==> config.mk <==
export PLATFORM = ihp-sg13g2
export DESIGN_NAME = speed_ctrl_flat
export DESIGN_NICKNAME = d
export VERILOG_FILES = /design/src/rtl/speed_ctrl_if.sv /design/src/rtl/speed_ctrl.sv /design/src/flat_wrapper.sv
export SDC_FILE = /design/constraint.sdc
export NUM_CORES = 1
export LEC_CHECK = 0
export BUFFER_PORTS_ARGS = -buffer_cell sg13g2_buf_2
export CAP_MARGIN = 20
export CORE_ASPECT_RATIO = 0.8
export CORE_MARGIN = 20
export CORE_UTILIZATION = 55
export CTS_BUF_LIST = sg13g2_buf_8
export CTS_CLUSTER_DIAMETER = 100
export CTS_CLUSTER_SIZE = 4
export DETAILED_ROUTE_END_ITERATION = 8
export PLACE_DENSITY = 0.76
export SKIP_LAST_GASP = 1
export SLEW_MARGIN = 10
export SYNTH_ARGS = -nofsm -noshare
export SYNTH_HDL_FRONTEND = slang
export SYNTH_SLANG_ARGS = --single-unit
==> constraint.sdc <==
create_clock -name CLK -period 2.8 [get_ports CLK]
set_clock_uncertainty 0.05 [all_clocks]
set_input_delay 0.28 -clock CLK [delete_from_list [all_inputs] [get_ports CLK]]
set_output_delay 0.28 -clock CLK [all_outputs]
set_load 0.02 [all_outputs]
==> src/rtl/speed_ctrl_if.sv <==
// Bus between the speed regulator and its environment: encoder pins, loop
// controls, and the duty command / status going to the PWM stage.
interface speed_ctrl_if;
  logic       EN;
  logic       ENC_A;
  logic       ENC_B;
  logic [7:0] TARGET;
  logic [7:0] DUTY;
  logic       DUTY_VALID;
  logic [7:0] SPEED;
  logic       ENC_ERR;

  // master drives loop controls and encoder pins, slave is the regulator
  modport master (
    output EN, ENC_A, ENC_B, TARGET,
    input  DUTY, DUTY_VALID, SPEED, ENC_ERR
  );

  modport slave (
    input  EN, ENC_A, ENC_B, TARGET,
    output DUTY, DUTY_VALID, SPEED, ENC_ERR
  );
endinterface

==> src/rtl/speed_ctrl.sv <==
// Closed-loop speed regulator: counts quadrature edges over a fixed window,
// runs one PI update per window and issues an 8-bit duty command.
module speed_ctrl #(
  parameter int WIN_CYCLES = 50000,
  parameter int KP         = 16,
  parameter int KI         = 1,
  parameter int SHIFT      = 4,
  parameter int INT_LIM    = 4095
) (
  input logic         CLK,
  input logic         RST,
  speed_ctrl_if.slave bus
);

  localparam int WW = $clog2(WIN_CYCLES);

  localparam logic signed [16:0] LIM_P = 17'(INT_LIM);
  localparam logic signed [16:0] LIM_N = 17'(-INT_LIM);
  localparam logic signed [25:0] KP_S  = 26'(KP);
  localparam logic signed [25:0] KI_S  = 26'(KI);

  typedef enum logic [1:0] {S_SAMPLE, S_ERR, S_INTEG, S_OUT} state_t;

  state_t state_q, state_d;

  // encoder front end
  logic [1:0] a_sync, b_sync;
  logic       a_prev, b_prev;
  logic       a_chg, b_chg;
  logic       enc_edge, enc_ill;

  // measurement
  logic [WW-1:0] win_cnt;
  logic          win_end;
  logic [7:0]    edge_cnt, edge_inc, speed_q;
  logic          enc_err_q;

  // control datapath
  logic               ld_err, ld_int, ld_out;
  logic signed [8:0]  err_q;
  logic signed [15:0] integ_q, integ_clamp;
  logic signed [16:0] integ_sum;
  logic               integ_hold;
  logic signed [25:0] err_x, integ_x, u_sum, u_shift;
  logic [7:0]         duty_q, duty_next;
  logic               dv_q;

  // Synchronise the asynchronous encoder pins and keep one history sample.
  // Deliberately unreset so the history never disagrees with the pins after
  // RST, which would otherwise show up as a spurious edge or error.
  always_ff @(posedge CLK) begin
    a_sync <= {a_sync[0], bus.ENC_A};
    b_sync <= {b_sync[0], bus.ENC_B};
    a_prev <= a_sync[1];
    b_prev <= b_sync[1];
  end

  assign a_chg    = a_sync[1] ^ a_prev;
  assign b_chg    = b_sync[1] ^ b_prev;
  assign enc_edge = a_chg ^ b_chg;
  assign enc_ill  = a_chg & b_chg;

  // Free-running sampling window, never stalled by EN or the FSM.
  always_ff @(posedge CLK) begin
    if (RST)          win_cnt <= '0;
    else if (win_end) win_cnt <= '0;
    else              win_cnt <= win_cnt + WW'(1);
  end

  assign win_end  = (win_cnt == WW'(WIN_CYCLES - 1));
  assign edge_inc = (enc_edge && edge_cnt != 8'hFF) ? edge_cnt + 8'd1 : edge_cnt;

  // Edge counter; the count including any wrap-cycle edge becomes SPEED.
  always_ff @(posedge CLK) begin
    if (RST) begin
      edge_cnt <= '0;
      speed_q  <= '0;
    end else if (win_end) begin
      speed_q  <= edge_inc;
      edge_cnt <= '0;
    end else begin
      edge_cnt <= edge_inc;
    end
  end

  // Sticky illegal-transition flag, only RST clears it.
  always_ff @(posedge CLK) begin
    if (RST)          enc_err_q <= 1'b0;
    else if (enc_ill) enc_err_q <= 1'b1;
  end

  // FSM state register.
  always_ff @(posedge CLK) begin
    if (RST) state_q <= S_SAMPLE;
    else     state_q <= state_d;
  end

  // FSM next state: one pass ERR -> INTEG -> OUT after every window end.
  always_comb begin
    state_d = state_q;
    case (state_q)
      S_SAMPLE: if (win_end) state_d = S_ERR;
      S_ERR:    state_d = S_INTEG;
      S_INTEG:  state_d = S_OUT;
      S_OUT:    state_d = S_SAMPLE;
      default:  state_d = S_SAMPLE;
    endcase
  end

  // FSM outputs: load strobes for the PI datapath.
  always_comb begin
    ld_err = 1'b0;
    ld_int = 1'b0;
    ld_out = 1'b0;
    case (state_q)
      S_ERR:   ld_err = 1'b1;
      S_INTEG: ld_int = 1'b1;
      S_OUT:   ld_out = 1'b1;
      default: ;
    endcase
  end

  // Integrator candidate, clamped, plus anti-windup against the current duty.
  always_comb begin
    integ_sum = {integ_q[15], integ_q} + {{8{err_q[8]}}, err_q};
    if (integ_sum > LIM_P)      integ_clamp = 16'(INT_LIM);
    else if (integ_sum < LIM_N) integ_clamp = 16'(-INT_LIM);
    else                        integ_clamp = integ_sum[15:0];
    integ_hold = (duty_q == 8'hFF && err_q > 9'sd0) ||
                 (duty_q == 8'd0  && err_q < 9'sd0);
  end

  // PI output, 26-bit so worst-case integ*KI cannot overflow, then saturate.
  always_comb begin
    err_x   = {{17{err_q[8]}}, err_q};
    integ_x = {{10{integ_q[15]}}, integ_q};
    u_sum   = err_x * KP_S + integ_x * KI_S;
    u_shift = u_sum >>> SHIFT;
    if (u_shift < 26'sd0)        duty_next = 8'd0;
    else if (u_shift > 26'sd255) duty_next = 8'd255;
    else                         duty_next = u_shift[7:0];
  end

  // PI registers; EN low zeroes duty and integrator every cycle but the
  // FSM keeps cycling so DUTY_VALID still marks each window.
  always_ff @(posedge CLK) begin
    if (RST) begin
      err_q   <= '0;
      integ_q <= '0;
      duty_q  <= '0;
      dv_q    <= 1'b0;
    end else begin
      dv_q <= ld_out;
      if (ld_err) err_q <= $signed({1'b0, bus.TARGET}) - $signed({1'b0, speed_q});
      if (!bus.EN)                   integ_q <= '0;
      else if (ld_int && !integ_hold) integ_q <= integ_clamp;
      if (!bus.EN)     duty_q <= '0;
      else if (ld_out) duty_q <= duty_next;
    end
  end

  assign bus.DUTY       = duty_q;
  assign bus.DUTY_VALID = dv_q;
  assign bus.SPEED      = speed_q;
  assign bus.ENC_ERR    = enc_err_q;

endmodule

==> src/flat_wrapper.sv <==
// flat-port wrapper written by rule: the top's interface ports become plain ports
module speed_ctrl_flat 
#(
  parameter int WIN_CYCLES = 50000,
  parameter int KP         = 16,
  parameter int KI         = 1,
  parameter int SHIFT      = 4,
  parameter int INT_LIM    = 4095
)
  (CLK, RST, bus_EN, bus_ENC_A, bus_ENC_B, bus_TARGET, bus_DUTY, bus_DUTY_VALID, bus_SPEED, bus_ENC_ERR);
  speed_ctrl_if bus_i ();
  input logic CLK;
  input logic RST;
  input wire logic [$bits(bus_i.EN)-1:0] bus_EN;
  input wire logic [$bits(bus_i.ENC_A)-1:0] bus_ENC_A;
  input wire logic [$bits(bus_i.ENC_B)-1:0] bus_ENC_B;
  input wire logic [$bits(bus_i.TARGET)-1:0] bus_TARGET;
  output wire logic [$bits(bus_i.DUTY)-1:0] bus_DUTY;
  output wire logic [$bits(bus_i.DUTY_VALID)-1:0] bus_DUTY_VALID;
  output wire logic [$bits(bus_i.SPEED)-1:0] bus_SPEED;
  output wire logic [$bits(bus_i.ENC_ERR)-1:0] bus_ENC_ERR;
  assign bus_i.EN = bus_EN;
  assign bus_i.ENC_A = bus_ENC_A;
  assign bus_i.ENC_B = bus_ENC_B;
  assign bus_i.TARGET = bus_TARGET;
  assign bus_DUTY = bus_i.DUTY;
  assign bus_DUTY_VALID = bus_i.DUTY_VALID;
  assign bus_SPEED = bus_i.SPEED;
  assign bus_ENC_ERR = bus_i.ENC_ERR;
  speed_ctrl #(.WIN_CYCLES(WIN_CYCLES), .KP(KP), .KI(KI), .SHIFT(SHIFT), .INT_LIM(INT_LIM)) u_core (.CLK(CLK), .RST(RST), .bus(bus_i));
endmodule
# After elaboration in Yosys (flattened, before gate mapping)
# Cells that the tools add are included.
# Widths: inputs -> output; s select.
[totals] output_inout_bits=18 regBits=75 inputBits=13
[classes] add_sub_neg=5 muxes=10 n_reduce_logical=10 n_eq_ne=7 bitwise_logic=5 magnitude_cmp=6
[op_table] operator="$mux 16" n=2
[op_table] operator="$mux 8" n=3
[op_table] operator="$add 13x16->17" n=1
[op_table] operator="$add 16x9->17" n=1
[op_table] operator="$gt 17x13->1 const B" n=1
[op_table] operator="$lt 17x13->1 const B" n=1
[op_table] operator="$add 16x1->16 const B" n=1
[op_table] operator="$eq 16x16->1 const B" n=1
[op_table] operator="$gt 13x9->1 const B" n=1
[op_table] operator="$lt 13x1->1 const B" n=1
[op_table] operator="$gt 9x1->1 const B" n=1
[op_table] operator="$lt 9x1->1 const B" n=1
[op_table] operator="$sub 8x8->9" n=1
[op_table] operator="$add 8x1->8 const B" n=1
[op_table] operator="$eq 8x8->1 const B" n=1
[op_table] operator="$logic_not 8->1" n=1
[op_table] operator="$ne 8x8->1 const B" n=1
[op_table] operator="$pmux 2 s4" n=1
[op_table] operator="$eq 2x2->1 const B" n=2
[op_table] operator="$logic_and 1x1->1" n=4
[op_table] operator="$reduce_or 2->1" n=2
[op_table] operator="$mux 1" n=3
[op_table] operator="$xor 1x1->1" n=3
[op_table] operator="$eq 2x1->1 const B" n=1
[op_table] operator="7 further kinds" n=7

# Depth between registers and ports, before layout
# Gate-level depths: netlist of the first run.
[depth] word_depth=5 ltp_mapped=16

# Least setup slack after synthesis of the first run
# OpenSTA, ideal clock, no wires.
[synth_timing] path_kind="flip-flop to flip-flop" startpoint="register u_core.err_q[0]" endpoint="register u_core.integ_q[5]" required_ns=2.615 slack_ns=0.721 synth_period_minus_slack_ns=2.079 arrival_time_ns=1.894 path_buffers=4 setup_time_ns=0.135 stages_incl_launch_ff=16 path_cell_list="dfrbpq_1 -> buf_16 -> and2_1 -> buf_1 -> a221oi_1 -> o21ai_1 -> a221oi_1 -> buf_2 -> mux2_1 -> a221oi_1 -> o21ai_1 -> nor3_2 -> nand3_1 -> buf_4 -> nand3_1 -> nand4_1"
[synth_via] elab_chain_cells=5 word_cells_on_any_way=12
[synth_lines] item="from (decl)" line="speed_ctrl.sv:40" text="logic signed [8:0] err_q;"
[synth_lines] item="from (signal assigned)" line="speed_ctrl.sv:154" text="if (ld_err) err_q <= $signed({1'b0, bus.TARGET}) - $signed({1'b0, speed_q});"
[synth_lines] item="parallel branches: the longest is 5 deep, another holds $add 16x9->17"
[synth_lines] item="to (signal assigned)" line="speed_ctrl.sv:156" text="else if (ld_int && !integ_hold) integ_q <= integ_clamp;"
[synth_lines] item="to (decl)" line="speed_ctrl.sv:41" text="logic signed [15:0] integ_q, integ_clamp;"
# Parallel ways; which one is timed is not known.
# A chain may end at the register's enable or synchronous reset.

# Worst setup path after layout of the first run
[layout_timing] startpoint="register u_core.integ_q[0]" endpoint="register u_core.integ_q[7]"
[layout_via] elab_chain_cells=4 word_cells_on_any_way=5
[layout_lines] item="$add 16x9->17 (*)" line="speed_ctrl.sv:125" text="integ_sum = {integ_q[15], integ_q} + {{8{err_q[8]}}, err_q};"
[layout_lines] item="$lt 17x13->1" line="speed_ctrl.sv:127" text="else if (integ_sum < LIM_N) integ_clamp = 16'(-INT_LIM);"
[layout_lines] item="$mux 16" line="speed_ctrl.sv:127"
[layout_lines] item="$mux 16 (*)" line="speed_ctrl.sv:126" text="if (integ_sum > LIM_P) integ_clamp = 16'(INT_LIM);"
# Mark *: on every way between the ends. The rest lies on a longest branch, timed or not.

==> results of run 1 <==
-- power groups by stage --
| stage | combinational (mW) | clock [mW] | sequential (mW) |
|---|---|---|---|
| 2_1_floorplan | 0.0461 | 0 | 1.43 |
| 3_3_place_gp | 0.0644 | 0 | 1.43 |
| 3_5_place_dp | 0.0661 | 0 | 1.43 |
| 4_1_cts | 0.0666 | 0.752 | 1.42 |
| 5_1_grt | 0.0771 | 0.797 | 1.42 |
| 6_report | 0.0677 | 0.737 | 1.42 |
-- layout make-up --
class,count,area (um2)
fillers,772,5166
tie cells,72,522.5
repair buffers,63,511.7
multi-input cells,432,4262
clock inverters,8,43.55
flip-flops and latches,72,3527
inverters,27,147.0
clock buffers,17,401.0
-- logic make-up after synthesis --
logic type      count (synthesis)
xor+xnor                       61
flops                          72
other cells                     1
compound gates                 86
buf+inv                        76
mux                             5
simple gates                  280
-- placed cells by master, fill, tap and decap left out --
cell type and count:
sg13g2_nor3_2 1, sg13g2_o21ai_1 28, sg13g2_nor2_1 99, sg13g2_and3_1 3, sg13g2_a221oi_1 15, sg13g2_nand2_1 45, sg13g2_mux2_1 5, sg13g2_a21o_1 1
sg13g2_nand4_1 19, sg13g2_dfrbpq_1 72, sg13g2_nor2b_1 8, sg13g2_nand3b_1 5, sg13g2_inv_1 35, sg13g2_and2_1 10, sg13g2_buf_2 30, sg13g2_nand2b_1 10
sg13g2_buf_1 33, sg13g2_or3_1 6, sg13g2_nand3_1 39, sg13g2_and4_1 1, sg13g2_tiehi 72, sg13g2_or2_1 3, sg13g2_a22oi_1 5, sg13g2_nor3_1 17
sg13g2_nor4_1 13, sg13g2_buf_8 17, sg13g2_xor2_1 22, sg13g2_xnor2_1 39, sg13g2_a21oi_2 1, sg13g2_a21oi_1 36, sg13g2_or4_1 1
-- path summary, 6_finish.rpt --
kind | startpoint | to | slack [ns] | cells past startpoint
worst min register to register | u_core.a_sync[0] | u_core.a_sync[1] | 0.14 | 0
worst min-delay path | bus_ENC_B | u_core.b_sync[0] | 0.09 | 1
worst max-delay path | u_core.integ_q[0] | u_core.integ_q[7] | 0.20 | 12
worst max register to register | u_core.integ_q[0] | u_core.integ_q[7] | 0.20 | 12
-- registers in the layout, indices dropped and copies added (netlist names), 2 cells and up --
signal and flops:
u_core.edge_cnt 8, u_core.err_q 9, u_core.integ_q 13, u_core.b_sync 2, u_core.win_cnt 16, u_core.bus.SPEED 8, u_core.a_sync 2, u_core.state_q 2
u_core.bus.DUTY 8
-- per-stage QoR --
| stage | cells | setup WS [ns] |
|---|---|---|
| after floorplan | 652 | 0.7208 |
| after global placement | 666 | 0.4142 |
| after detailed placement | 666 | 0.2854 |
| after CTS | 691 | 0.2685 |
| after global routing | 691 | 0.04393 |
| final | 691 | 0.2020 |
-- cells in the mapped netlist, types with 6 or more instances --
cell / n
sg13g2_xor2_1: 22
sg13g2_a21oi_1: 36
sg13g2_inv_1: 27
sg13g2_xnor2_1: 39
sg13g2_nor2_1: 99
sg13g2_nor4_1: 13
sg13g2_nor3_1: 17
sg13g2_nand2b_1: 10
sg13g2_and2_1: 10
sg13g2_buf_1: 38
sg13g2_or3_1: 6
sg13g2_nand2_1: 45
sg13g2_nand4_1: 19
sg13g2_dfrbpq_1: 72
sg13g2_o21ai_1: 28
sg13g2_nand3_1: 39
sg13g2_a221oi_1: 15
sg13g2_nor2b_1: 8
-- per-layer routing --
layer	vias to the layer above	track usage, %	routed length (um)	share of wire [%]
Metal1	2156	-	-	-
Metal2	1815	20.16	7750	51
Metal3	140	12.88	6837	45
Metal4	0	0	710	4.6
Metal5	-	0	0	0
-- critical path, cell delays in order, from the launching register on --
cell,delay (ns)
sg13g2_dfrbpq_1,0.22
sg13g2_and2_1,0.15
sg13g2_a221oi_1,0.28
sg13g2_o21ai_1,0.14
sg13g2_a221oi_1,0.35
sg13g2_mux2_1,0.25
sg13g2_a221oi_1,0.17
sg13g2_o21ai_1,0.09
sg13g2_nor3_2,0.13
sg13g2_nand3_1,0.32
sg13g2_buf_1,0.17
sg13g2_nand3_1,0.05
sg13g2_nand3_1,0.10
==> results.sh, run 1 <==
export IMPL_worstMarginPinSlew_ns=0.4515
export IMPL_area_growth_pct=12.07
export IMPL_max_cap_violations=0
export IMPL_cp_arrival_ns=2.63
export IMPL_drive_above_1_share_pct=7.091
export IMPL_dp_hpwl_um=12110
export IMPL_timing_final_crit_period_ns=2.598
export IMPL_peakVddDrop_mv=2.503
export IMPL_rsz_0062_raised_after_global_routing="no"
export IMPL_number_of_antenna_violations_at_the_first_check_in_global_routing=0
export IMPL_synth_top_area_share_pct=41.99
export IMPL_flip_flop_and_latch_count_after_synthesis=72
export IMPL_muxShareOfSynthArea_pct=1.080
export IMPL_seq_area_frac_synth_pct=41.99
export IMPL_share_comb_of_total_power_pct=3.0
export IMPL_numCtsBuffers=17
export IMPL_power_frac_clock_pct=33.2
export IMPL_power_density_nw_per_um2=235.8
export IMPL_netlist_top_cell_by_area="sg13g2_dfrbpq_1"
export IMPL_num_vias=4111
export IMPL_synth_top_cells_by_area="sg13g2_dfrbpq_1, sg13g2_nor2_1, sg13g2_xnor2_1"
export IMPL_numPortBuffers=30
export IMPL_route_detailed_wl_per_inst_um=22.14
export IMPL_initial_utilization_pct=57.62
export IMPL_tap_cell_count=0
export IMPL_yosysUniqueCellTypes=33
export IMPL_dpl_cell_area_um2=8970
export IMPL_rows=28
export IMPL_fp_dieArea_um2=26820
export IMPL_finalInstanceArea_um2=9415
export IMPL_cell_at_the_root_of_the_clock_tree="sg13g2_buf_8"
export IMPL_place_gp_congestion=0.4605
export IMPL_critPathCaptureType="register"
export IMPL_max_fanout_violation_count=1
export IMPL_synth_compound_area_share_pct=10.47
export IMPL_timing_hold_ws_ns=0.09471
export IMPL_power_leakage_nw=361.1
export IMPL_synthesis_area_per_instance_um2=14.46
export IMPL_synth_xor_area_share_pct=10.54
export IMPL_grt_use_total_pct=8.033
export IMPL_num_antenna_cells=0
export IMPL_failed_checks="max-fanout violations"
export IMPL_synth_warning_count=1
export IMPL_antenna_violating_nets_post_route=0
export IMPL_first_pass_grt_wire_length_um=24900
export IMPL_syn_instance_count=581
export IMPL_tritoncts_clock_tree="built"
export IMPL_clk_insertion_delay_late_ns=0.22
export IMPL_htreeDepth=4
export IMPL_cts_sinks=72
export IMPL_synth_top_flop_cell="sg13g2_dfrbpq_1"
export IMPL_seq_power_share_pct=63.8
export IMPL_hold_class="input port to register"
export IMPL_syn_std_cell_area_um2=8401
export IMPL_post_cts_resize_count=0
export IMPL_cts_hold_repair_buffers=0
export IMPL_cellInternalPower_mw=1.880
export IMPL_finalWirelength_um=15300
export IMPL_timing_setup_critical_path_class="register to register"
export IMPL_final_hold_viol_count=0
export IMPL_worst_endpoint_required_ns=2.83
export IMPL_clk_path_buf_depth=2
export IMPL_drt_pass1_iter_count=4
export IMPL_grt_pass1_vias=4116
export IMPL_global_route_overflow_total=0
export IMPL_floorplan_die_width_um=178.2
export IMPL_synth_comb_area_leader="simple AND/OR/NAND/NOR gates"
export IMPL_yosys_area_share_simple_pct=28.64
export IMPL_post_drt_via_cell_ratio=5.949
export IMPL_setup_worst_path_start_class="register"
export IMPL_worst_setup_hold_path_clk_slew_ns=0.03
export IMPL_slew_headroom_pct=81.99
export IMPL_finalMaxSlewViolations=0
export IMPL_cts_setup_buffers=0
export IMPL_period_utilization_post_route_pct=92.78
export IMPL_remaining_drc_errors=0
export IMPL_post_route_util_pct=64.57
export IMPL_max_freq_ghz=0.3849
export IMPL_first_iter_violations=335
export IMPL_floorplan_die_height_um=150.5
export IMPL_num_io_pins=31
export IMPL_grt_max_degree=17
export IMPL_timing_setup_tns_ns=0
export IMPL_status="finished with violations"
export IMPL_final_nets=698
export IMPL_worstPathMaxFanout=8
export IMPL_p_sw_share_pct=15.29
export IMPL_core_um2=14580
export IMPL_switching_power_mw=0.3395
export IMPL_total_power_mw=2.220
export IMPL_setup_violations=0
Power figures use the tool's default switching activity.
==> run 2, diff against run 1 <==
--- a/config.mk
+++ b/config.mk
@@ -15,6 +15,7 @@
 export CTS_CLUSTER_SIZE = 4
 export DETAILED_ROUTE_END_ITERATION = 8
 export PLACE_DENSITY = 0.76
+export REMOVE_ABC_BUFFERS = 1
 export SKIP_LAST_GASP = 1
 export SLEW_MARGIN = 10
 export SYNTH_ARGS = -nofsm -noshare
==> results.sh, run 2 (synthesis results as in run 1) <==
export IMPL_status="finished with violations"
export IMPL_failed_checks="max-fanout violations"
export IMPL_setup_worst_path_start_class="register"
export IMPL_worstMarginPinSlew_ns=0.4070
export IMPL_worstPathMaxFanout=8
export IMPL_worst_r2r_path_depth=13
export IMPL_timing_final_crit_period_ns=2.559
export IMPL_num_antenna_cells=0
export IMPL_setup_violations=0
export IMPL_crit_reg2reg_launch="u_core.integ_q[1]"
export IMPL_final_cell_mix="sg13g2_nor2_1, sg13g2_dfrbpq_1, sg13g2_tiehi"
export IMPL_dpl_cell_area_um2=8985
export IMPL_hold_class="input port to register"
export IMPL_cts_sinks=72
export IMPL_numPortBuffers=30
export IMPL_peakVddDrop_mv=4.833
export IMPL_slew_headroom_pct=83.77
export IMPL_final_hold_viol_count=0
export IMPL_period_utilization_post_route_pct=91.39
export IMPL_route_detailed_wl_per_inst_um=21.32
export IMPL_floorplan_die_height_um=150.5
export IMPL_number_of_flip_flops_in_the_largest_register=16
export IMPL_clk_insertion_delay_late_ns=0.23
export IMPL_cp_arrival_ns=2.60
export IMPL_max_fanout_violation_count=1
export IMPL_global_route_overflow_total=0
export IMPL_post_drt_via_cell_ratio=5.856
export IMPL_timing_setup_critical_path_class="register to register"
export IMPL_rsz_0062_raised_after_global_routing="no"
export IMPL_max_freq_ghz=0.3908
export IMPL_grt_pass1_vias=3964
export IMPL_first_iter_violations=306
export IMPL_fp_dieArea_um2=26820
export IMPL_cts_hold_repair_buffers=0
export IMPL_tap_cell_count=0
export IMPL_wirelength_metal2_um=7864
export IMPL_dp_hpwl_um=11600
export IMPL_metal4_wirelength_um=364
export IMPL_finalMaxSlewViolations=0
export IMPL_clk_path_buf_depth=2
export IMPL_biggestRegsByFlops="u_core.win_cnt x16, u_core.integ_q x13, u_core.err_q x9"
export IMPL_drive_above_1_share_pct=7.194
export IMPL_layout_commonest_cell="sg13g2_nor2_1"
export IMPL_reg2reg_to="u_core.integ_q[1]"
export IMPL_htreeDepth=4
export IMPL_grt_max_degree=17
export IMPL_grt_use_total_pct=7.741
export IMPL_cp_slowest_stage_delay_ns=0.36
export IMPL_number_of_antenna_violations_at_the_first_check_in_global_routing=0
export IMPL_worst_endpoint_required_ns=2.84
export IMPL_post_cts_resize_count=0
export IMPL_cell_at_the_root_of_the_clock_tree="sg13g2_buf_8"
export IMPL_place_gp_congestion=0.5050
export IMPL_layout_filler_cells=764
export IMPL_worst_setup_path_endpoint="u_core.integ_q[1]"
export IMPL_tritoncts_clock_tree="built"
export IMPL_worst_setup_hold_path_clk_slew_ns=0.03
export IMPL_cp_slowest_cell="sg13g2_a221oi_1"
export IMPL_first_pass_grt_wire_length_um=23750
export IMPL_numCtsBuffers=17
export IMPL_num_vias=4070
export IMPL_floorplan_die_width_um=178.2
export IMPL_timing_setup_tns_ns=0
export IMPL_timing_critical_path_cells="or2_1 > a221oi_1 > o21ai_1 > a221oi_1 > mux2_1 > a221oi_1 > o21ai_1 > nor3_2 > nand3_1 > buf_1 > buf_1 > nand3_1 > nand3_1"
export IMPL_remaining_drc_errors=0
export IMPL_metal3WireLength_um=6569
export IMPL_area_growth_pct=12.44
export IMPL_max_cap_violations=0
export IMPL_r2r_slack_ns=0.24
export IMPL_top_register="u_core.win_cnt"
export IMPL_power_leakage_nw=358.0
export IMPL_finalInstanceArea_um2=9446
export IMPL_critPathCaptureType="register"
export IMPL_rows=28
export IMPL_finalWirelength_um=14820
export IMPL_initial_utilization_pct=57.62
export IMPL_power_density_nw_per_um2=235.2
export IMPL_core_um2=14580
export IMPL_drt_pass1_iter_count=4
export IMPL_crit_path_start="u_core.integ_q[1]"
export IMPL_final_nets=702
export IMPL_num_io_pins=31
export IMPL_antenna_violating_nets_post_route=0
run 2: metrics by stage:
| step | total power [mW] | instances | hold WS, ns | util, % | setup slack, ns |
|---|---|---|---|---|---|
| 2_1_floorplan | 1.469 | 603 | 0.1336 | - | 0.3538 |
| 3_3_place_gp | 1.492 | 668 | 0.1341 | 61.62 | 0.4157 |
| 3_5_place_dp | 1.495 | 668 | 0.1342 | 61.62 | 0.2797 |
| 4_1_cts | 2.238 | 693 | 0.07488 | 64.67 | 0.2642 |
| 5_1_grt | 2.288 | 695 | 0.06546 | 64.78 | 0.04189 |
| 6_report | 2.221 | 695 | 0.08832 | 64.78 | 0.2411 |
run 2: what timing repair did:
| item | CTS | global route |
|---|---|---|
| endpoints found under the hold margin | 0 | 0 |
| endpoints found under the setup margin | 0 | 1 |
| setup buffers | 0 | 2 |
run 2: per-layer routing:
metal / up-vias / GRT usage [%] / share of wire (%)
Metal1: 2167 / - / -
Metal2: 1804 / 19.67 / 53
Metal3: 96 / 12.22 / 44
Metal4: 3 / 0 / 2.5
Metal5: - / 0 / 0.11
run 2: where the power goes:
group / switching (mW) / internal [mW]
combinational: 0.0462 / 0.0221
sequential: 0.00667 / 1.41
clock: 0.288 / 0.450
total: 0.341 / 1.88
run 2: final cells by class:
| type | instances | area, um2 | share of cell area, % |
|---|---|---|---|
| clock inverters | 8 | 43.55 | 0.4610 |
| inverters | 27 | 147.0 | 1.556 |
| tie cells | 72 | 522.5 | 5.532 |
| clock buffers | 17 | 401.0 | 4.245 |
| flip-flops and latches | 72 | 3527 | 37.34 |
| repair buffers | 67 | 542.5 | 5.743 |
| multi-input cells | 432 | 4262 | 45.12 |
run 2: worst min-delay path by stage:
stage / startpoint / endpoint / depth (start not counted)
after floorplan: u_core.a_sync[0] / u_core.a_sync[1] / 0
after global placement: u_core.a_sync[0] / u_core.a_sync[1] / 0
after detailed placement: u_core.a_sync[0] / u_core.a_sync[1] / 0
after CTS: bus_ENC_B / u_core.b_sync[0] / 1
after global routing: bus_ENC_A / u_core.a_sync[0] / 1
final: bus_ENC_B / u_core.b_sync[0] / 1
run 2: critical path: cells and delay by family, from the launching register on:
family	cells	cell delay [ns]
AND/OR/NAND/NOR	5	0.57
buffers and inverters	2	0.29
AO/OA/AOI/OAI	5	1.03
multiplexers	1	0.25
flip-flops	1	0.24
==> run 3, diff against run 2 <==
--- a/config.mk
+++ b/config.mk
@@ -14,7 +14,7 @@
 export CTS_CLUSTER_DIAMETER = 100
 export CTS_CLUSTER_SIZE = 4
 export DETAILED_ROUTE_END_ITERATION = 8
-export PLACE_DENSITY = 0.76
+export PLACE_DENSITY_LB_ADDON = 0.25
 export REMOVE_ABC_BUFFERS = 1
 export SKIP_LAST_GASP = 1
 export SLEW_MARGIN = 10
==> results.sh, run 3 (synthesis results as in run 1) <==
export IMPL_num_antenna_cells=0
export IMPL_rows=28
export IMPL_antenna_violating_nets_post_route=0
export IMPL_numCtsBuffers=17
export IMPL_failed_checks="max-fanout violations"
export IMPL_global_route_overflow_total=0
export IMPL_drive_above_1_share_pct=7.081
export IMPL_dp_hpwl_um=11500
export IMPL_place_gp_congestion=0.4953
export IMPL_slew_headroom_pct=83.55
export IMPL_cp_arrival_ns=2.63
export IMPL_rsz_0062_raised_after_global_routing="no"
export IMPL_remaining_drc_errors=0
export IMPL_worst_setup_hold_path_clk_slew_ns=0.03
export IMPL_period_utilization_post_route_pct=91.98
export IMPL_timing_setup_tns_ns=0
export IMPL_drt_pass1_iter_count=4
export IMPL_postLayoutSetupSlackWorst_ns=0.2245
export IMPL_num_io_pins=31
export IMPL_number_of_flip_flops_in_the_largest_register=16
export IMPL_cts_setup_buffers=0
export IMPL_worstPathMaxFanout=8
export IMPL_worstMarginPinSlew_ns=0.4126
export IMPL_layout_commonest_cell="sg13g2_nor2_1"
export IMPL_status="finished with violations"
export IMPL_grt_use_total_pct=7.917
export IMPL_final_nets=699
export IMPL_tap_cell_count=0
export IMPL_floorplan_die_height_um=150.5
export IMPL_placement_setup_worst_slack_ns=0.3499
export IMPL_first_pass_grt_wire_length_um=24390
export IMPL_number_of_antenna_violations_at_the_first_check_in_global_routing=0
export IMPL_grt_pass1_vias=4108
export IMPL_cts_hold_repair_buffers=0
export IMPL_setup_worst_path_start_class="register"
export IMPL_hold_class="input port to register"
export IMPL_route_detailed_wl_per_inst_um=21.72
export IMPL_power_density_nw_per_um2=237.3
export IMPL_tritoncts_clock_tree="built"
export IMPL_timing_final_crit_period_ns=2.576
export IMPL_max_freq_ghz=0.3883
export IMPL_cell_at_the_root_of_the_clock_tree="sg13g2_buf_8"
export IMPL_post_drt_via_cell_ratio=5.855
export IMPL_finalMaxSlewViolations=0
export IMPL_core_um2=14580
export IMPL_critPathCaptureType="register"
export IMPL_peakVddDrop_mv=5.088
export IMPL_grt_max_degree=17
export IMPL_worst_endpoint_required_ns=2.85
export IMPL_first_iter_violations=261
export IMPL_num_vias=4052
export IMPL_area_growth_pct=12.16
export IMPL_cts_sinks=72
export IMPL_fp_dieArea_um2=26820
export IMPL_initial_utilization_pct=57.62
export IMPL_top_register="u_core.win_cnt"
export IMPL_max_cap_violations=0
export IMPL_final_cell_mix="sg13g2_nor2_1, sg13g2_dfrbpq_1, sg13g2_tiehi"
export IMPL_total_power_mw=2.236
export IMPL_power_leakage_nw=361.6
export IMPL_clk_insertion_delay_late_ns=0.23
export IMPL_clk_path_buf_depth=2
export IMPL_floorplan_die_width_um=178.2
export IMPL_biggestRegsByFlops="u_core.win_cnt x16, u_core.integ_q x13, u_core.err_q x9"
export IMPL_max_fanout_violation_count=1
export IMPL_numPortBuffers=30
export IMPL_post_cts_resize_count=0
export IMPL_htreeDepth=4
export IMPL_finalWirelength_um=15030
export IMPL_final_hold_viol_count=0
export IMPL_setup_violations=0
export IMPL_timing_setup_critical_path_class="register to register"
run 3: changes by cell type in the layout (fill, tap and decap cells not counted):
| cell | delta |
|---|---|
| sg13g2_buf_2 | -1 |
| sg13g2_buf_1 | -2 |
run 3: worst max-delay path: stages, from the launching register on:
cell,delay (ns)
sg13g2_dfrbpq_1,0.26
sg13g2_a22oi_1,0.11
sg13g2_o21ai_1,0.24
sg13g2_a21oi_2,0.12
sg13g2_a221oi_1,0.23
sg13g2_o21ai_1,0.26
sg13g2_buf_1,0.15
sg13g2_o21ai_1,0.11
sg13g2_o21ai_1,0.21
sg13g2_o21ai_1,0.25
sg13g2_buf_1,0.21
sg13g2_buf_1,0.12
sg13g2_nand3_1,0.08
sg13g2_nand3_1,0.06
run 3: worst paths after layout:
| kind | cells after the start | endpoint | slack (ns) | from |
|---|---|---|---|---|
| hold reg to reg | 0 | u_core.b_sync[1] | 0.14 | u_core.b_sync[0] |
| hold / removal | 1 | u_core.a_sync[0] | 0.09 | bus_ENC_A |
| setup / recovery | 13 | u_core.integ_q[7] | 0.22 | u_core.integ_q[1] |
| setup reg to reg | 13 | u_core.integ_q[7] | 0.22 | u_core.integ_q[1] |
run 3: power breakdown:
group / switching (mW) / internal, mW
Sequential: 0.00739 / 1.41
Clock: 0.302 / 0.450
Combinational: 0.0458 / 0.0220
run 3: metal layers:
metal   part of all wire, %  routed length [um]  GRT usage [%]  vias up
Metal1                    -                   -              -     2160
Metal3                   45                6789          12.56       99
Metal2                   52                7831          20.03     1793
Metal4                  2.7                 409              0        0
Metal5                    0                   0              0        -
run 3: per-stage QoR:
step,hold slack (ns),cells,utilization (%),cell area [um2]
global placement,0.1344,667,61.57,8978
floorplan,0.1336,603,-,8459
CTS,0.07364,692,64.62,9422
finish,0.08786,692,64.62,9422
global route,0.06255,692,64.62,9422
detailed placement,0.1348,667,61.57,8978
run 3: area by class of cell:
| cell class | instances | area, um2 |
|---|---|---|
| Tie cell | 72 | 522.5 |
| Multi-Input combinational cell | 432 | 4262 |
| Clock buffer | 17 | 401.0 |
| Inverter | 27 | 147.0 |
| Sequential cell | 72 | 3527 |
| Clock inverter | 8 | 43.55 |
| Fill cell | 770 | 5158 |
| Timing Repair Buffer | 64 | 518.9 |
